--- src/rtl/bram_sweep_fsm_pkg.sv ---
// Shared types and constants for the BRAM fill/sweep sequencer and its hold timer.
// The state encoding is also used by anything that observes the debug state output.
package bram_sweep_fsm_pkg;

  localparam int DATA_W              = 16;
  localparam int DEFAULT_HOLD_CYCLES = 50_000_000;  // one second of display time at 50 MHz

  typedef enum logic [2:0] {
    ST_FILL = 3'd0,
    ST_RD   = 3'd1,
    ST_WAIT = 3'd2,
    ST_WB   = 3'd3,
    ST_HOLD = 3'd4
  } state_t;

endpackage

--- src/rtl/bram_sweep_fsm_hold_timer.sv ---
// Loadable down counter that measures how long each swept word stays on the display.
// done is high during the final cycle of the hold window.
module hold_timer
  import bram_sweep_fsm_pkg::*;
#(
  parameter int HOLD_CYCLES = DEFAULT_HOLD_CYCLES
) (
  input  logic clk,
  input  logic rst,
  input  logic load,
  input  logic enable,
  output logic done
);

  localparam int              CW       = $clog2(HOLD_CYCLES + 1);
  localparam logic [CW-1:0]   LOAD_VAL = CW'(HOLD_CYCLES - 1);

  logic [CW-1:0] cnt;

  // Loaded with HOLD_CYCLES-1 so that the count reaching zero marks the last hold cycle.
  always_ff @(posedge clk or negedge rst) begin
    if (!rst) begin
      cnt <= '0;
    end else if (load) begin
      cnt <= LOAD_VAL;
    end else if (enable && (cnt != '0)) begin
      cnt <= cnt - CW'(1);
    end
  end

  assign done = enable && (cnt == '0);

endmodule

--- src/rtl/bram_sweep_fsm.sv ---
// Fills a block RAM with BASE+addr, then endlessly reads, increments and writes back each
// word, holding every new value on out for HOLD_CYCLES cycles.
module bram_sweep_fsm
  import bram_sweep_fsm_pkg::*;
#(
  parameter int          ADDR_W      = 10,
  parameter int          NUM_WORDS   = 16,
  parameter logic [15:0] BASE        = 16'h1000,
  parameter int          HOLD_CYCLES = DEFAULT_HOLD_CYCLES
) (
  input  logic              clk,
  input  logic              rst,
  output logic [ADDR_W-1:0] mem_addr,
  output logic              mem_we,
  output logic [15:0]       mem_wdata,
  input  logic [15:0]       mem_rdata,
  output logic [15:0]       out,
  output logic [7:0]        pass,
  output state_t            dbg_state
);

  localparam logic [ADDR_W-1:0] LAST_ADDR = ADDR_W'(NUM_WORDS - 1);

  state_t              state_q, state_d;
  logic [ADDR_W-1:0]   addr_q, addr_d;
  logic [DATA_W-1:0]   out_q, out_d;
  logic [7:0]          pass_q, pass_d;
  logic                we_c;
  logic [DATA_W-1:0]   wdata_c;
  logic [DATA_W-1:0]   rdata_inc;
  logic                hold_load, hold_en, hold_done;

  assign rdata_inc = mem_rdata + 16'd1;

  always_ff @(posedge clk or negedge rst) begin
    if (!rst) begin
      state_q <= ST_FILL;
      addr_q  <= '0;
      out_q   <= '0;
      pass_q  <= '0;
    end else begin
      state_q <= state_d;
      addr_q  <= addr_d;
      out_q   <= out_d;
      pass_q  <= pass_d;
    end
  end

  always_comb begin
    state_d   = state_q;
    addr_d    = addr_q;
    out_d     = out_q;
    pass_d    = pass_q;
    we_c      = 1'b0;
    wdata_c   = '0;
    hold_load = 1'b0;
    hold_en   = 1'b0;
    case (state_q)
      ST_FILL: begin
        we_c    = 1'b1;
        wdata_c = BASE + DATA_W'(addr_q);
        if (addr_q == LAST_ADDR) begin
          addr_d  = '0;
          state_d = ST_RD;
        end else begin
          addr_d = addr_q + ADDR_W'(1);
        end
      end
      ST_RD:   state_d = ST_WAIT;
      ST_WAIT: state_d = ST_WB;
      ST_WB: begin
        // RAM output has been valid since WAIT; the write-back reuses the held address.
        we_c      = 1'b1;
        wdata_c   = rdata_inc;
        out_d     = rdata_inc;
        hold_load = 1'b1;
        state_d   = ST_HOLD;
      end
      ST_HOLD: begin
        hold_en = 1'b1;
        if (hold_done) begin
          state_d = ST_RD;
          if (addr_q == LAST_ADDR) begin
            addr_d = '0;
            pass_d = pass_q + 8'd1;
          end else begin
            addr_d = addr_q + ADDR_W'(1);
          end
        end
      end
      default: begin
        state_d = ST_FILL;
        addr_d  = '0;
      end
    endcase
  end

  hold_timer #(
    .HOLD_CYCLES(HOLD_CYCLES)
  ) u_hold_timer (
    .clk    (clk),
    .rst    (rst),
    .load   (hold_load),
    .enable (hold_en),
    .done   (hold_done)
  );

  // Write strobe and data are forced low while reset is held, so the first write
  // appears as soon as reset releases and nothing is written during reset.
  assign mem_we    = rst & we_c;
  assign mem_wdata = rst ? wdata_c : '0;
  assign mem_addr  = addr_q;
  assign out       = out_q;
  assign pass      = pass_q;
  assign dbg_state = state_q;

endmodule

--- config.mk ---
export PLATFORM = asap7
export DESIGN_NAME = bram_sweep_fsm
export DESIGN_NICKNAME = d
export VERILOG_FILES = /design/src/rtl/bram_sweep_fsm_pkg.sv /design/src/rtl/bram_sweep_fsm_hold_timer.sv /design/src/rtl/bram_sweep_fsm.sv
export SDC_FILE = /design/constraint.sdc
export NUM_CORES = 1
export LEC_CHECK = 0
export ABC_AREA = 1
export ABC_CLOCK_PERIOD_IN_PS = 250
export BUFFER_PORTS_ARGS = -buffer_cell BUFx2_ASAP7_75t_R
export CORE_MARGIN = 2
export CORE_UTILIZATION = 60
export CORNER = BC
export CTS_BUF_LIST = BUFx8_ASAP7_75t_R
export CTS_CLUSTER_DIAMETER = 8
export DETAILED_ROUTE_END_ITERATION = 8
export GPL_ROUTABILITY_DRIVEN = 0
export PLACE_DENSITY_LB_ADDON = 0.25
export SYNTH_ARGS = -nofsm -noshare
export SYNTH_HDL_FRONTEND = slang
export SYNTH_SLANG_ARGS = --single-unit
--- constraint.sdc ---
# times in ps, capacitances in fF
create_clock -name clk -period 250 [get_ports clk]
set_clock_uncertainty 5 [all_clocks]
set_input_delay 25 -clock clk [delete_from_list [all_inputs] [get_ports clk]]
set_output_delay 25 -clock clk [all_outputs]
set_load 2 [all_outputs]
== Yosys cells after proc, flatten, opt, wreduce, memory -nomap -nowiden ==
Index checks and enable logic that the tools add are counted.

* Flip-flop bits (word level): 63
* Latch bits: 0
* Memory bits (writable): 0
* Bits in read-only memories: 0
* Input bits: 18
* Output and inout bits: 54
* Logic and storage cells: 43
* Memories: 0

* Add/subtract/negate cells: 5
* Multipliers: 0
* Divide/modulo/power cells: 0
* Order comparisons: 0
* Equality and inequality tests: 7
* Shift operators: 0
* Multiplexer cells: 13
* Bitwise logic cells: 2
* Reductions and logical operators: 11

{| class="wikitable"
|+ Operators with widths
! cell !! number
|-
| $mux 26 || 2
|-
| $pmux 16 s2 || 1
|-
| $pmux 10 s3 || 1
|-
| $logic_not 26->1 || 1
|-
| $reduce_bool 26->1 || 1
|-
| $sub 26x1->26 const B || 1
|-
| $mux 10 || 2
|-
| $add 16x1->16 const B || 1
|-
| $mux 16 || 1
|-
| $pmux 3 s5 || 1
|-
| $add 13x10->14 const A || 1
|-
| $add 10x1->10 const B || 1
|-
| $eq 10x4->1 const B || 1
|-
| $add 8x1->8 const B || 1
|-
| $eq 3x2->1 const B || 2
|-
| $mux 3 || 2
|-
| $ne 2x2->1 const B || 2
|-
| $reduce_and 2->1 || 2
|-
| $eq 3x1->1 const B || 1
|-
| $eq 3x3->1 const B || 1
|-
| $logic_not 3->1 || 1
|-
| $mux 1 || 3
|-
| $reduce_and 3->1 || 1
|-
| $reduce_or 3->1 || 1
|-
| 5 further kinds || 6
|}

== Logic depth before layout (Yosys ltp) ==
Gate-level depths: netlist of the first run.

* Depth after elaboration: 5
* Depth in mapped cells: 11
* Gate-level depth less buffers: 8

== Modules after synthesis ==
From an unflattened synthesis of the first run, not the netlist that was laid out.

* Cells, all modules: 505
* Area, all modules: 65.814 um2

{| class="wikitable"
|+ By module, submodules not included
! module !! times used !! cells an instance !! area an instance (um2) !! sequential area each (um2)
|-
| bram_sweep_fsm || 1 || 276 || 36.800 || 14.026
|-
| hold_timer || 1 || 229 || 29.014 || 9.856
|}

== Least setup slack after synthesis of the first run ==
No wires, ideal clock.

* Path type: flip-flop to flip-flop
* From: register u_hold_timer.cnt[0]
* To: register u_hold_timer.cnt[9]
* Library setup time: 15.5 ps
* Arrival: 208.7 ps
* Data required time: 229.5 ps
* Path slack: 20.9 ps
* Stages on the path, launching flop included: 10
* Buffers on the path: 2
* Clock period less this slack: 229.1 ps
* Cells stage by stage: DFFASRHQNx1 NAND2x2 NOR2x2 NAND2x2 NOR2x2 AOI21x1 BUFx6f BUFx3 OAI21x1 OAI21x1

* Longest elaborated chain between the ends: 3
* Elaborated cells on any way between the ends: 6
* Those cells by class: 1 x add/sub; 2 x mux; 3 x reduce/logical

{| class="wikitable"
|+ Ends and longest elaborated chain
! item !! line !! source
|-
| start: declaration || bram_sweep_fsm_hold_timer.sv:18 || <nowiki>logic [CW-1:0] cnt;</nowiki>
|-
| start signal: assignment || bram_sweep_fsm_hold_timer.sv:27 || <nowiki>cnt <= cnt - CW'(1);</nowiki>
|-
| $sub 26x1->26 or $reduce_bool 26->1 (tied branches) || bram_sweep_fsm_hold_timer.sv:27, bram_sweep_fsm_hold_timer.sv:26 ||
|-
| $mux 26 or $logic_and 1x1->1 (tied branches) || bram_sweep_fsm_hold_timer.sv:26 || <nowiki>end else if (enable && (cnt != '0)) begin</nowiki>
|-
| $mux 26 or $reduce_bool 2->1 (tied branches) || -- ||
|}

Several ways; a longest one is shown, not always the timed one. The select of a mux whose other input is x is not followed.
A chain may end at the register's enable or synchronous reset.

== Final worst setup path of the first run ==
* From: register state_q[0] (netlist: dbg_state[0])
* To: output port mem_we

* Longest elaborated chain between the ends: 4
* Elaborated cells on any way between the ends: 5
* Those cells by class: 1 x eq/ne; 1 x mux; 1 x bitwise; 2 x reduce/logical

{| class="wikitable"
|+ Ends and longest elaborated chain
! item !! line !! source
|-
| start: declaration || bram_sweep_fsm.sv:24 || <nowiki>state_t state_q, state_d;</nowiki>
|-
| start signal: assignment || bram_sweep_fsm.sv:42 || <nowiki>state_q <= state_d;</nowiki>
|-
| $eq 3x2->1 or $logic_not 3->1 (tied branches) || bram_sweep_fsm.sv:58 || <nowiki>case (state_q)</nowiki>
|-
| $reduce_or 2->1 (no source line) * || -- ||
|-
| $mux 1 * || bram_sweep_fsm.sv:58 ||
|-
| $and 1x1->1 * || bram_sweep_fsm.sv:110 || <nowiki>assign mem_we = rst & we_c;</nowiki>
|-
| end: declaration || bram_sweep_fsm.sv:14 || <nowiki>output logic mem_we,</nowiki>
|}

Every way passes the cells marked *; elsewhere a longest branch is shown, timed or not.

==> results of run 1 <==
==> power by group <==
group          switching, µW  internal [µW]
sequential              3.62            265
clock                    166            178
combinational           44.8           27.7
==> flip-flops by register name (all words and copies together) (netlist names) <==
name              cells
u_hold_timer.cnt     26
out                  16
mem_addr             10
pass                  8
dbg_state             3
==> Yosys cell counts <==
library cell and n:
AND2x2 10, AND3x1 8, AND4x1 5, AO21x1 21
AO22x1 1, AO32x1 4, AOI211x1 1, AOI21x1 24
AOI22x1 2, BUFx12f 1, BUFx2 5, BUFx3 4
BUFx6f 3, DFFASRHQNx1 63, INVx1 72, INVx2 3
INVx3 1, NAND2x1 64, NAND2x2 9, NAND3x1 10
NOR2x1 64, NOR2x2 3, NOR3x1 12, OA21x2 2
OAI21x1 67, OAI22x1 4, OR4x1 4, TIEHIx1 1
XNOR2x2 10, XOR2x2 30
==> metal layers <==
metal	share of wire (%)	wire length, µm	GRT usage (%)
M7	0	0	0
M6	0.22	3	0
M5	3.0	41	2.47
M4	15	209	4.81
M3	49	669	15.7
M2	33	454	16.7
==> worst max-delay path: stages, from the launching register on <==
cell	delay [ps]
DFFASRHQNx1	53
NOR2x1	17
BUFx3	20
AND3x1	23
INVx2	21
NAND2x1	16
BUFx2	17
==> cells by family after synthesis <==
| family | after synthesis | synth area share [%] |
|---|---|---|
| buffers and inverters | 89 | 7.03 |
| AOI/OAI and AO/OA | 126 | 20.9 |
| xor gates and xnor gates | 40 | 9.38 |
| and+or+nand+nor | 189 | 27.7 |
| other | 1 | 0.0639 |
| DFF | 63 | 34.9 |
==> layout make-up <==
cell class	instances	area [µm²]
Clock buffer	9	1.57
Clock inverter	7	0.773
Fill cell	573	27.1
Inverter	76	3.43
Multi-Input combinational cell	355	39.8
Sequential cell	63	23.9
Tap cell	76	2.22
Tie cell	63	2.76
Timing Repair Buffer	92	7.03
==> stage by stage <==
stage,cells,power [µW],hold slack [ps],worst slack (ps)
after global routing,741,704,0.137,0.778
after floorplan,570,315,3.10,20.9
after CTS,741,686,0.498,1.06
final,741,685,0.785,7.27
after detailed placement,718,344,26.4,17.3
after global placement,718,344,26.7,22.3
==> what timing repair did <==
item | in CTS | in global routing
gates cloned | 0 | 0
hold buffers | 7 | 0
endpoints found under the setup margin | 10 | 5
pin swaps | 0 | 0
hold endpoints to repair | 14 | 0
resized for setup | 2 | 2
==> path summary, 6_finish.rpt <==
| kind | from | to | slack, ps | depth (start not counted) |
|---|---|---|---|---|
| max | dbg_state[0]$_DFFE_PN0P_ | mem_we | 7 | 6 |
| min | mem_rdata[9] | out[10]$_DFFE_PN0P_ | 0.8 | 3 |
| max reg2reg | u_hold_timer.cnt[4]$_DFFE_PN0P_ | mem_addr[5]$_DFFE_PN0P_ | 13 | 8 |
| min reg2reg | pass[2]$_DFFE_PN0P_ | pass[2]$_DFFE_PN0P_ | 34 | 1 |
| max in group asynchronous | rst | u_hold_timer.cnt[13]$_DFFE_PN0P_ | 174 | 3 |
| min in group asynchronous | rst | mem_addr[7]$_DFFE_PN0P_ | 15 | 3 |
==> impl_metrics.env, run 1 <==
export IMPL_status="finished, final reports clean"
export IMPL_post_drt_wl_per_cell_um=1.86
export IMPL_cp_start_kind="flop"
export IMPL_die_area_um2=215
export IMPL_grt_ovfl_total=0
export IMPL_hold_violations=0
export IMPL_required_ps=220
export IMPL_rsz0062_at_grt="no"
export IMPL_cts_tree="built"
export IMPL_period_needed_ps=243
export IMPL_syn_avg_cell_area_um2=0.135
export IMPL_maxCapViolCount=0
export IMPL_yosysTopAreaCell="DFFASRHQNx1"
export IMPL_numCtsBuffers=9
export IMPL_remaining_drc_errors=0
export IMPL_dpl_cell_area_um2=78.5
export IMPL_layout_commonest_cell="BUFx2"
export IMPL_synth_area_um2=68.4
export IMPL_die_x_um=14.7
export IMPL_synth_cells=508
export IMPL_ys_types=30
export IMPL_dr_pass1_iters=4
export IMPL_initial_utilization_pct=63.0
export IMPL_mostFrequentLayoutCells="78 x BUFx2, 70 x INVx1, 67 x OAI21x1, 64 x NAND2x1"
export IMPL_period_share_pct=97.1
export IMPL_dpl_hpwl_um=1100
export IMPL_power_density_nw_per_um2=8410
export IMPL_routed_wl_um=1380
export IMPL_arrival_ps=213
export IMPL_critical_path_endpoint_type="output pin"
export IMPL_die_y_um=14.7
export IMPL_grt_max_degree=54
export IMPL_clk_path_buf_depth=2
export IMPL_cts_sinks=63
export IMPL_hold_path_class="input port to flop"
export IMPL_yosys_area_top_type_share_pct=34.9
export IMPL_track_usage_pct=8.07
export IMPL_fmax_mhz=4120
export IMPL_netlist_top_cells_area="DFFASRHQNx1 35%, OAI21x1 11%, NAND2x1 8.2%"
export IMPL_htreeDepth=3
export IMPL_finish_utilization_pct=75.0
export IMPL_setup_viol=0
export IMPL_ir_worst_vdd_uv=4750
export IMPL_io_buffers=71
export IMPL_clk_latency_ps=41
export IMPL_area_delta_synth_final_pct=19.0
export IMPL_p_leak_uw=0.0454
export IMPL_layout_drive_gt1_share_pct=26.9
export IMPL_vias=4851
export IMPL_fin_area_um2=81.5
export IMPL_grt_pass1_vias=4646
export IMPL_fin_setup_tns_ps=0
export IMPL_antenna_cells=0
export IMPL_drtIter0Drc=139
export IMPL_io_pin_count=72
export IMPL_crit_path_max_fanout=10
export IMPL_root_buffer="BUFx8"
export IMPL_rows=38
export IMPL_finalNetCount=678
export IMPL_drt_vias_per_instance=6.55
export IMPL_final_max_slew_violation_count=0
export IMPL_placeableCoreArea_um2=109
export IMPL_path_class="flop to output pin"
export IMPL_ys_seq_elements=63
export IMPL_yosysSeqAreaShare_pct=34.9
export IMPL_maxSlewHeadroom_pct=62.4
export IMPL_post_cts_setup_buffers=0
export IMPL_drtAntennaViolNets=0
export IMPL_synth_warnings=1
export IMPL_tightest_slew_ps=120
export IMPL_grt_pass1_wl_um=2270
export IMPL_path_clk_slew_ps=12
(Power assumes the default switching activity.)
==> run 2, diff against run 1 <==
--- a/config.mk
+++ b/config.mk
@@ -15,6 +15,7 @@
 export CTS_CLUSTER_DIAMETER = 8
 export DETAILED_ROUTE_END_ITERATION = 8
 export GPL_ROUTABILITY_DRIVEN = 0
+export HOLD_SLACK_MARGIN = 15.0
 export PLACE_DENSITY_LB_ADDON = 0.25
 export SYNTH_ARGS = -nofsm -noshare
 export SYNTH_HDL_FRONTEND = slang
==> run 2 against run 1 <==
Via count grew 1.4%. Design area rose by 1.4%. Largest cell class unchanged. Clock power about the same. Flip-flop and latch count is the same. Highest routed layer is now M5. Core utilization is 1.1 points higher. Cell count up 2.2%. Sequential power hardly changed. First-iteration DRC count down 12%. Global-route usage up 0.13 points. Routed wire length up 2.2%. Combinational power rose by 8.6%. Non-clock buffer count rose by 16.
==> impl_metrics.env, run 2 (same netlist as run 1, synthesis figures left out) <==
export IMPL_layout_commonest_cell="BUFx2"
export IMPL_power_uw=691
export IMPL_final_max_slew_violation_count=0
export IMPL_numCtsBuffers=9
export IMPL_remaining_drc_errors=0
export IMPL_rows=38
export IMPL_track_usage_pct=8.20
export IMPL_path_clk_slew_ps=12
export IMPL_drt_vias_per_instance=6.50
export IMPL_dpl_cell_area_um2=78.5
export IMPL_slowest_delay_ps=53
export IMPL_hold_path_class="input port to flop"
export IMPL_mostFrequentLayoutCells="94 x BUFx2, 70 x INVx1, 67 x OAI21x1, 64 x NAND2x1"
export IMPL_grt_pass1_wl_um=2310
export IMPL_placeableCoreArea_um2=109
export IMPL_die_area_um2=215
export IMPL_die_x_um=14.7
export IMPL_crit_family="buffers and inverters"
export IMPL_root_buffer="BUFx8"
export IMPL_critical_path_endpoint_type="output pin"
export IMPL_cp_start_kind="flop"
export IMPL_io_buffers=71
export IMPL_drtAntennaViolNets=0
export IMPL_grt_ovfl_total=0
export IMPL_grt_pass1_vias=4741
export IMPL_initial_utilization_pct=63.0
export IMPL_die_y_um=14.7
export IMPL_worst_slack_ps=4.28
export IMPL_setup_viol=0
export IMPL_cp_slowest_cell="DFFASRHQNx1"
export IMPL_worstPathCellList="NOR2x1, BUFx3, AND3x1, INVx2, NAND2x1, BUFx2"
export IMPL_finalNetCount=694
export IMPL_required_ps=220
export IMPL_grt_max_degree=54
export IMPL_period_needed_ps=246
export IMPL_maxCapViolCount=0
export IMPL_cts_sinks=63
export IMPL_period_share_pct=98.3
export IMPL_regMostFlops="u_hold_timer.cnt"
export IMPL_dr_pass1_iters=3
export IMPL_status="finished, final reports clean"
export IMPL_clk_path_buf_depth=2
export IMPL_p_leak_uw=0.0461
export IMPL_fillers=554
export IMPL_drtIter0Drc=123
export IMPL_ir_worst_vdd_uv=4750
export IMPL_tightest_slew_ps=120
export IMPL_arrival_ps=216
export IMPL_htreeDepth=3
export IMPL_fmax_mhz=4070
export IMPL_dpl_hpwl_um=1100
export IMPL_path_class="flop to output pin"
export IMPL_cts_tree="built"
export IMPL_maxSlewHeadroom_pct=62.6
export IMPL_power_density_nw_per_um2=8360
export IMPL_routed_wl_um=1410
export IMPL_vias=4918
export IMPL_post_cts_setup_buffers=0
export IMPL_fin_area_um2=82.6
export IMPL_post_drt_wl_per_cell_um=1.86
export IMPL_crit_path_max_fanout=10
export IMPL_area_delta_synth_final_pct=20.8
export IMPL_cp_buffers_inverters=3
export IMPL_layout_drive_gt1_share_pct=28.6
export IMPL_largest_register_ffs=26
export IMPL_dpl_worst_slack_ps=17.3
export IMPL_antenna_cells=0
export IMPL_io_pin_count=72
export IMPL_clk_latency_ps=40
export IMPL_hold_violations=0
-- run 2: cell count changes in the layout (fill, tap and decap cells not counted) --
| cell | delta |
|---|---|
| BUFx2 | +16 |
-- run 2: worst paths after layout --
path	start	endpoint	slack (ps)	cells past startpoint
min in group asynchronous	rst	mem_addr[7]$_DFFE_PN0P_	17	3
worst min-delay path	mem_rdata[4]	out[4]$_DFFE_PN0P_	17	3
worst max-delay path	dbg_state[0]$_DFFE_PN0P_	mem_we	4	6
worst max register to register	u_hold_timer.cnt[4]$_DFFE_PN0P_	mem_addr[5]$_DFFE_PN0P_	13	8
max in group asynchronous	rst	u_hold_timer.cnt[13]$_DFFE_PN0P_	173	3
worst min register to register	pass[2]$_DFFE_PN0P_	pass[2]$_DFFE_PN0P_	34	1
-- run 2: where the power goes --
part	internal [µW]	leakage, µW	switching, µW
Sequential	265	0.00705	3.62
Combinational	32.0	0.0373	46.6
Clock	178	0.00177	165
Total	476	0.0461	215
-- run 2: area by class of cell --
type / instances / area (µm²) / share of cell area [%]
Multi-Input combinational cell: 355 / 39.8 / 48.2
Sequential cell: 63 / 23.9 / 28.9
Timing Repair Buffer: 108 / 8.19 / 9.92
Inverter: 76 / 3.43 / 4.15
Tie cell: 63 / 2.76 / 3.34
Tap cell: 76 / 2.22 / 2.68
Clock buffer: 9 / 1.57 / 1.91
Clock inverter: 7 / 0.773 / 0.935
-- run 2: layer usage --
| metal | vias to the layer above | wire, µm | part of all wire (%) | global-route usage (%) |
|---|---|---|---|---|
| M7 | - | 0 | 0 | 0 |
| M6 | 0 | 0 | 0 | 0 |
| M5 | 0 | 37 | 2.6 | 2.41 |
| M4 | 44 | 209 | 15 | 4.81 |
| M3 | 297 | 690 | 49 | 16.0 |
| M2 | 2677 | 469 | 33 | 17.0 |
| M1 | 1900 | - | - | - |
-- run 2: repair_timing --
action | 4_1_cts | 5_1_grt
gates resized for setup | 2 | 2
hold buffers | 23 | 0
endpoints found under the hold margin | 21 | 0
setup endpoints to repair | 10 | 5
-- run 2: stage by stage --
stage,hold WS [ps],setup TNS (ps),util (%),cells
2_1_floorplan,3.10,0,-,570
3_3_place_gp,26.7,0,72.2,718
3_5_place_dp,26.4,0,72.2,718
4_1_cts,15.2,0,76.0,757
5_1_grt,15.6,-1.09,76.1,757
6_report,16.7,0,76.1,757
-- run 2: tightest hold or removal path, cell delays in order --
cell and delay [ps]:
BUFx2 15, XOR2x2 20, AO21x1 14
==> run 3, diff against run 2 <==
--- a/config.mk
+++ b/config.mk
@@ -9,7 +9,7 @@
 export ABC_CLOCK_PERIOD_IN_PS = 250
 export BUFFER_PORTS_ARGS = -buffer_cell BUFx2_ASAP7_75t_R
 export CORE_MARGIN = 2
-export CORE_UTILIZATION = 60
+export CORE_UTILIZATION = 50
 export CORNER = BC
 export CTS_BUF_LIST = BUFx8_ASAP7_75t_R
 export CTS_CLUSTER_DIAMETER = 8
==> run 3 against run 2 <==
Core utilization is 12 points lower. Routed wire length is 0.71% higher. Register-to-register slack hardly changed. Setup slack better by 0.81 ps. Clock-buffer cell count is 1 higher. Critical path depth stayed put. Combinational power is 0.6% higher. Sequential power hardly changed. Non-clock buffer count is 14 higher. Largest cell class unchanged.
==> impl_metrics.env, run 3 (same netlist as run 1, synthesis figures left out) <==
export IMPL_status="finished, final reports clean"
export IMPL_rsz0062_at_grt="no"
export IMPL_root_buffer="BUFx8"
export IMPL_cp_slowest_cell="DFFASRHQNx1"
export IMPL_setup_viol=0
export IMPL_worstPathCellList="NOR2x1, AND2x4, BUFx6f, OAI21x1, NOR3x1, BUFx2"
export IMPL_path_class="flop to output pin"
export IMPL_final_max_slew_violation_count=0
export IMPL_grt_ovfl_total=0
export IMPL_cp_buffers_inverters=2
export IMPL_fin_area_um2=83.9
export IMPL_post_drt_wl_per_cell_um=1.82
export IMPL_die_x_um=15.7
export IMPL_io_buffers=71
export IMPL_clk_path_buf_depth=2
export IMPL_track_usage_pct=7.27
export IMPL_dpl_cell_area_um2=79.6
export IMPL_antenna_cells=0
export IMPL_dp_cells=737
export IMPL_numCtsBuffers=9
export IMPL_fmax_mhz=4080
export IMPL_period_share_pct=98.0
export IMPL_cts_tree="built"
export IMPL_dpl_worst_slack_ps=14.1
export IMPL_layout_drive_gt1_share_pct=29.9
export IMPL_ir_worst_vdd_uv=4090
export IMPL_required_ps=220
export IMPL_drtAntennaViolNets=0
export IMPL_r2r_cells=8
export IMPL_cp_depth=6
export IMPL_finish_utilization_pct=63.7
export IMPL_worst_slack_ps=5.09
export IMPL_placeableCoreArea_um2=132
export IMPL_p_leak_uw=0.0476
export IMPL_tightest_slew_ps=111
export IMPL_finalNetCount=708
export IMPL_path_clk_slew_ps=12
export IMPL_clk_latency_ps=41
export IMPL_drtIter0Drc=89
export IMPL_htreeDepth=3
export IMPL_initial_utilization_pct=52.0
export IMPL_regToRegSetupSlack_ps=12
export IMPL_routed_wl_um=1420
export IMPL_critical_path_endpoint_type="output pin"
export IMPL_largest_register_ffs=26
export IMPL_crit_family="simple AND/OR/NAND/NOR gates"
export IMPL_cts_sinks=63
export IMPL_dr_pass1_iters=3
export IMPL_holdPathEnd="out[6]$_DFFE_PN0P_"
export IMPL_holdPathStages=4
export IMPL_grt_pass1_wl_um=2340
export IMPL_cp_start_kind="flop"
export IMPL_drt_vias_per_instance=6.29
export IMPL_p_int_uw=490
export IMPL_comb_power_share_pct=11.3
export IMPL_grt_max_degree=49
export IMPL_slowest_delay_ps=53
export IMPL_vias=4899
export IMPL_holdCritStartpoint="mem_rdata[6]"
export IMPL_hold_violations=0
export IMPL_layout_commonest_cell="BUFx2"
export IMPL_p_switching_uw=209
export IMPL_crit_path_max_fanout=18
export IMPL_finalNonFillerCells=779
export IMPL_maxSlewHeadroom_pct=65.2
export IMPL_power_density_nw_per_um2=8340
export IMPL_remaining_drc_errors=0
export IMPL_clkPwrFrac_pct=50.2
export IMPL_fin_setup_tns_ps=0
export IMPL_grt_pass1_vias=4736
export IMPL_p_seq_share_pct=38.5
export IMPL_arrival_ps=215
export IMPL_switching_share_pct=30.0
export IMPL_io_pin_count=72
export IMPL_mostFrequentLayoutCells="95 x BUFx2, 71 x INVx1, 67 x OAI21x1, 64 x NAND2x1"
export IMPL_worstReg2RegEnd="pass[0]$_DFFE_PN0P_"
export IMPL_maxCapViolCount=0
export IMPL_period_needed_ps=245
export IMPL_fillers=684
export IMPL_rows=42
export IMPL_dpl_hpwl_um=1130
export IMPL_die_area_um2=246
export IMPL_area_delta_synth_final_pct=22.6
export IMPL_regMostFlops="u_hold_timer.cnt"
export IMPL_reg2reg_from="u_hold_timer.cnt[16]$_DFFE_PN0P_"
export IMPL_hold_path_class="input port to flop"
export IMPL_die_y_um=15.7
[run 3: cell types whose count changed in the layout (fill, tap and decap cells not counted), sizes merged]
cell | previous run | this run
BUF | 117 | 132
CKINVDC | 1 | 0
[run 3: per-stage QoR]
stage	hold slack [ps]	power (µW)
3_5_place_dp	18.9	345
6_report	17.9	699
5_1_grt	16.5	720
2_1_floorplan	3.10	315
3_3_place_gp	18.2	344
4_1_cts	16.4	702
[run 3: worst max path at each step]
stage / from / to / slack, ps
global placement: u_hold_timer.cnt[16]$_DFFE_PN0P_ / pass[0]$_DFFE_PN0P_ / 17
floorplan: u_hold_timer.cnt[0]$_DFFE_PN0P_ / u_hold_timer.cnt[9]$_DFFE_PN0P_ / 21
detailed placement: u_hold_timer.cnt[16]$_DFFE_PN0P_ / pass[0]$_DFFE_PN0P_ / 14
global route: dbg_state[2]$_DFFE_PN0P_ / mem_wdata[10] / 0.4
CTS: dbg_state[2]$_DFFE_PN0P_ / mem_wdata[10] / 5
finish: dbg_state[1]$_DFFE_PN0P_ / mem_wdata[10] / 5
[run 3: metal layers]
| metal | wire, µm | GRT usage (%) | vias to the layer above |
|---|---|---|---|
| M4 | 179 | 4.16 | 39 |
| M1 | - | - | 1928 |
| M2 | 495 | 14.7 | 2668 |
| M3 | 707 | 14.6 | 264 |
| M7 | 0 | 0 | - |
| M5 | 36 | 1.92 | 0 |
| M6 | 0 | 0 | 0 |
[run 3: repair_timing]
action / CTS / global route
setup buffers: 0 / 2
setup endpoints to repair: 13 / 6
hold buffers: 24 / 0
gates resized for setup: 3 / 2
endpoints found under the hold margin: 26 / 0
pin swaps: 0 / 1
cloned: 0 / 0
[run 3: power groups by stage]
stage / clock [µW] / sequential [µW] / combinational (µW)
finish: 351 / 269 / 79.2
global route: 367 / 269 / 83.9
CTS: 354 / 269 / 79.2
detailed placement: 0 / 274 / 70.6
global placement: 0 / 274 / 70.0
floorplan: 0 / 274 / 40.6
[run 3: area by class of cell]
| type | count | area [µm²] | share of cell area [%] |
|---|---|---|---|
| clock buffer | 10 | 1.75 | 2.09 |
| sequential | 63 | 23.9 | 28.5 |
| tap | 84 | 2.45 | 2.92 |
| timing repair buffer | 122 | 9.35 | 11.1 |
| inverter | 76 | 3.44 | 4.10 |
| clock inverter | 6 | 0.437 | 0.522 |
| tie | 63 | 2.76 | 3.29 |
| multi-input combinational | 355 | 39.8 | 47.5 |
[run 3: worst reg2reg max path, stage delays in order, from the launching register on]
cell and delay (ps):
DFFASRHQNx1 55, NAND2x2 23, NOR2x1 19, NAND2x1 17, NOR2x1 17, NAND2x2 14
BUFx3 21, NOR2x2 22, XOR2x2 31
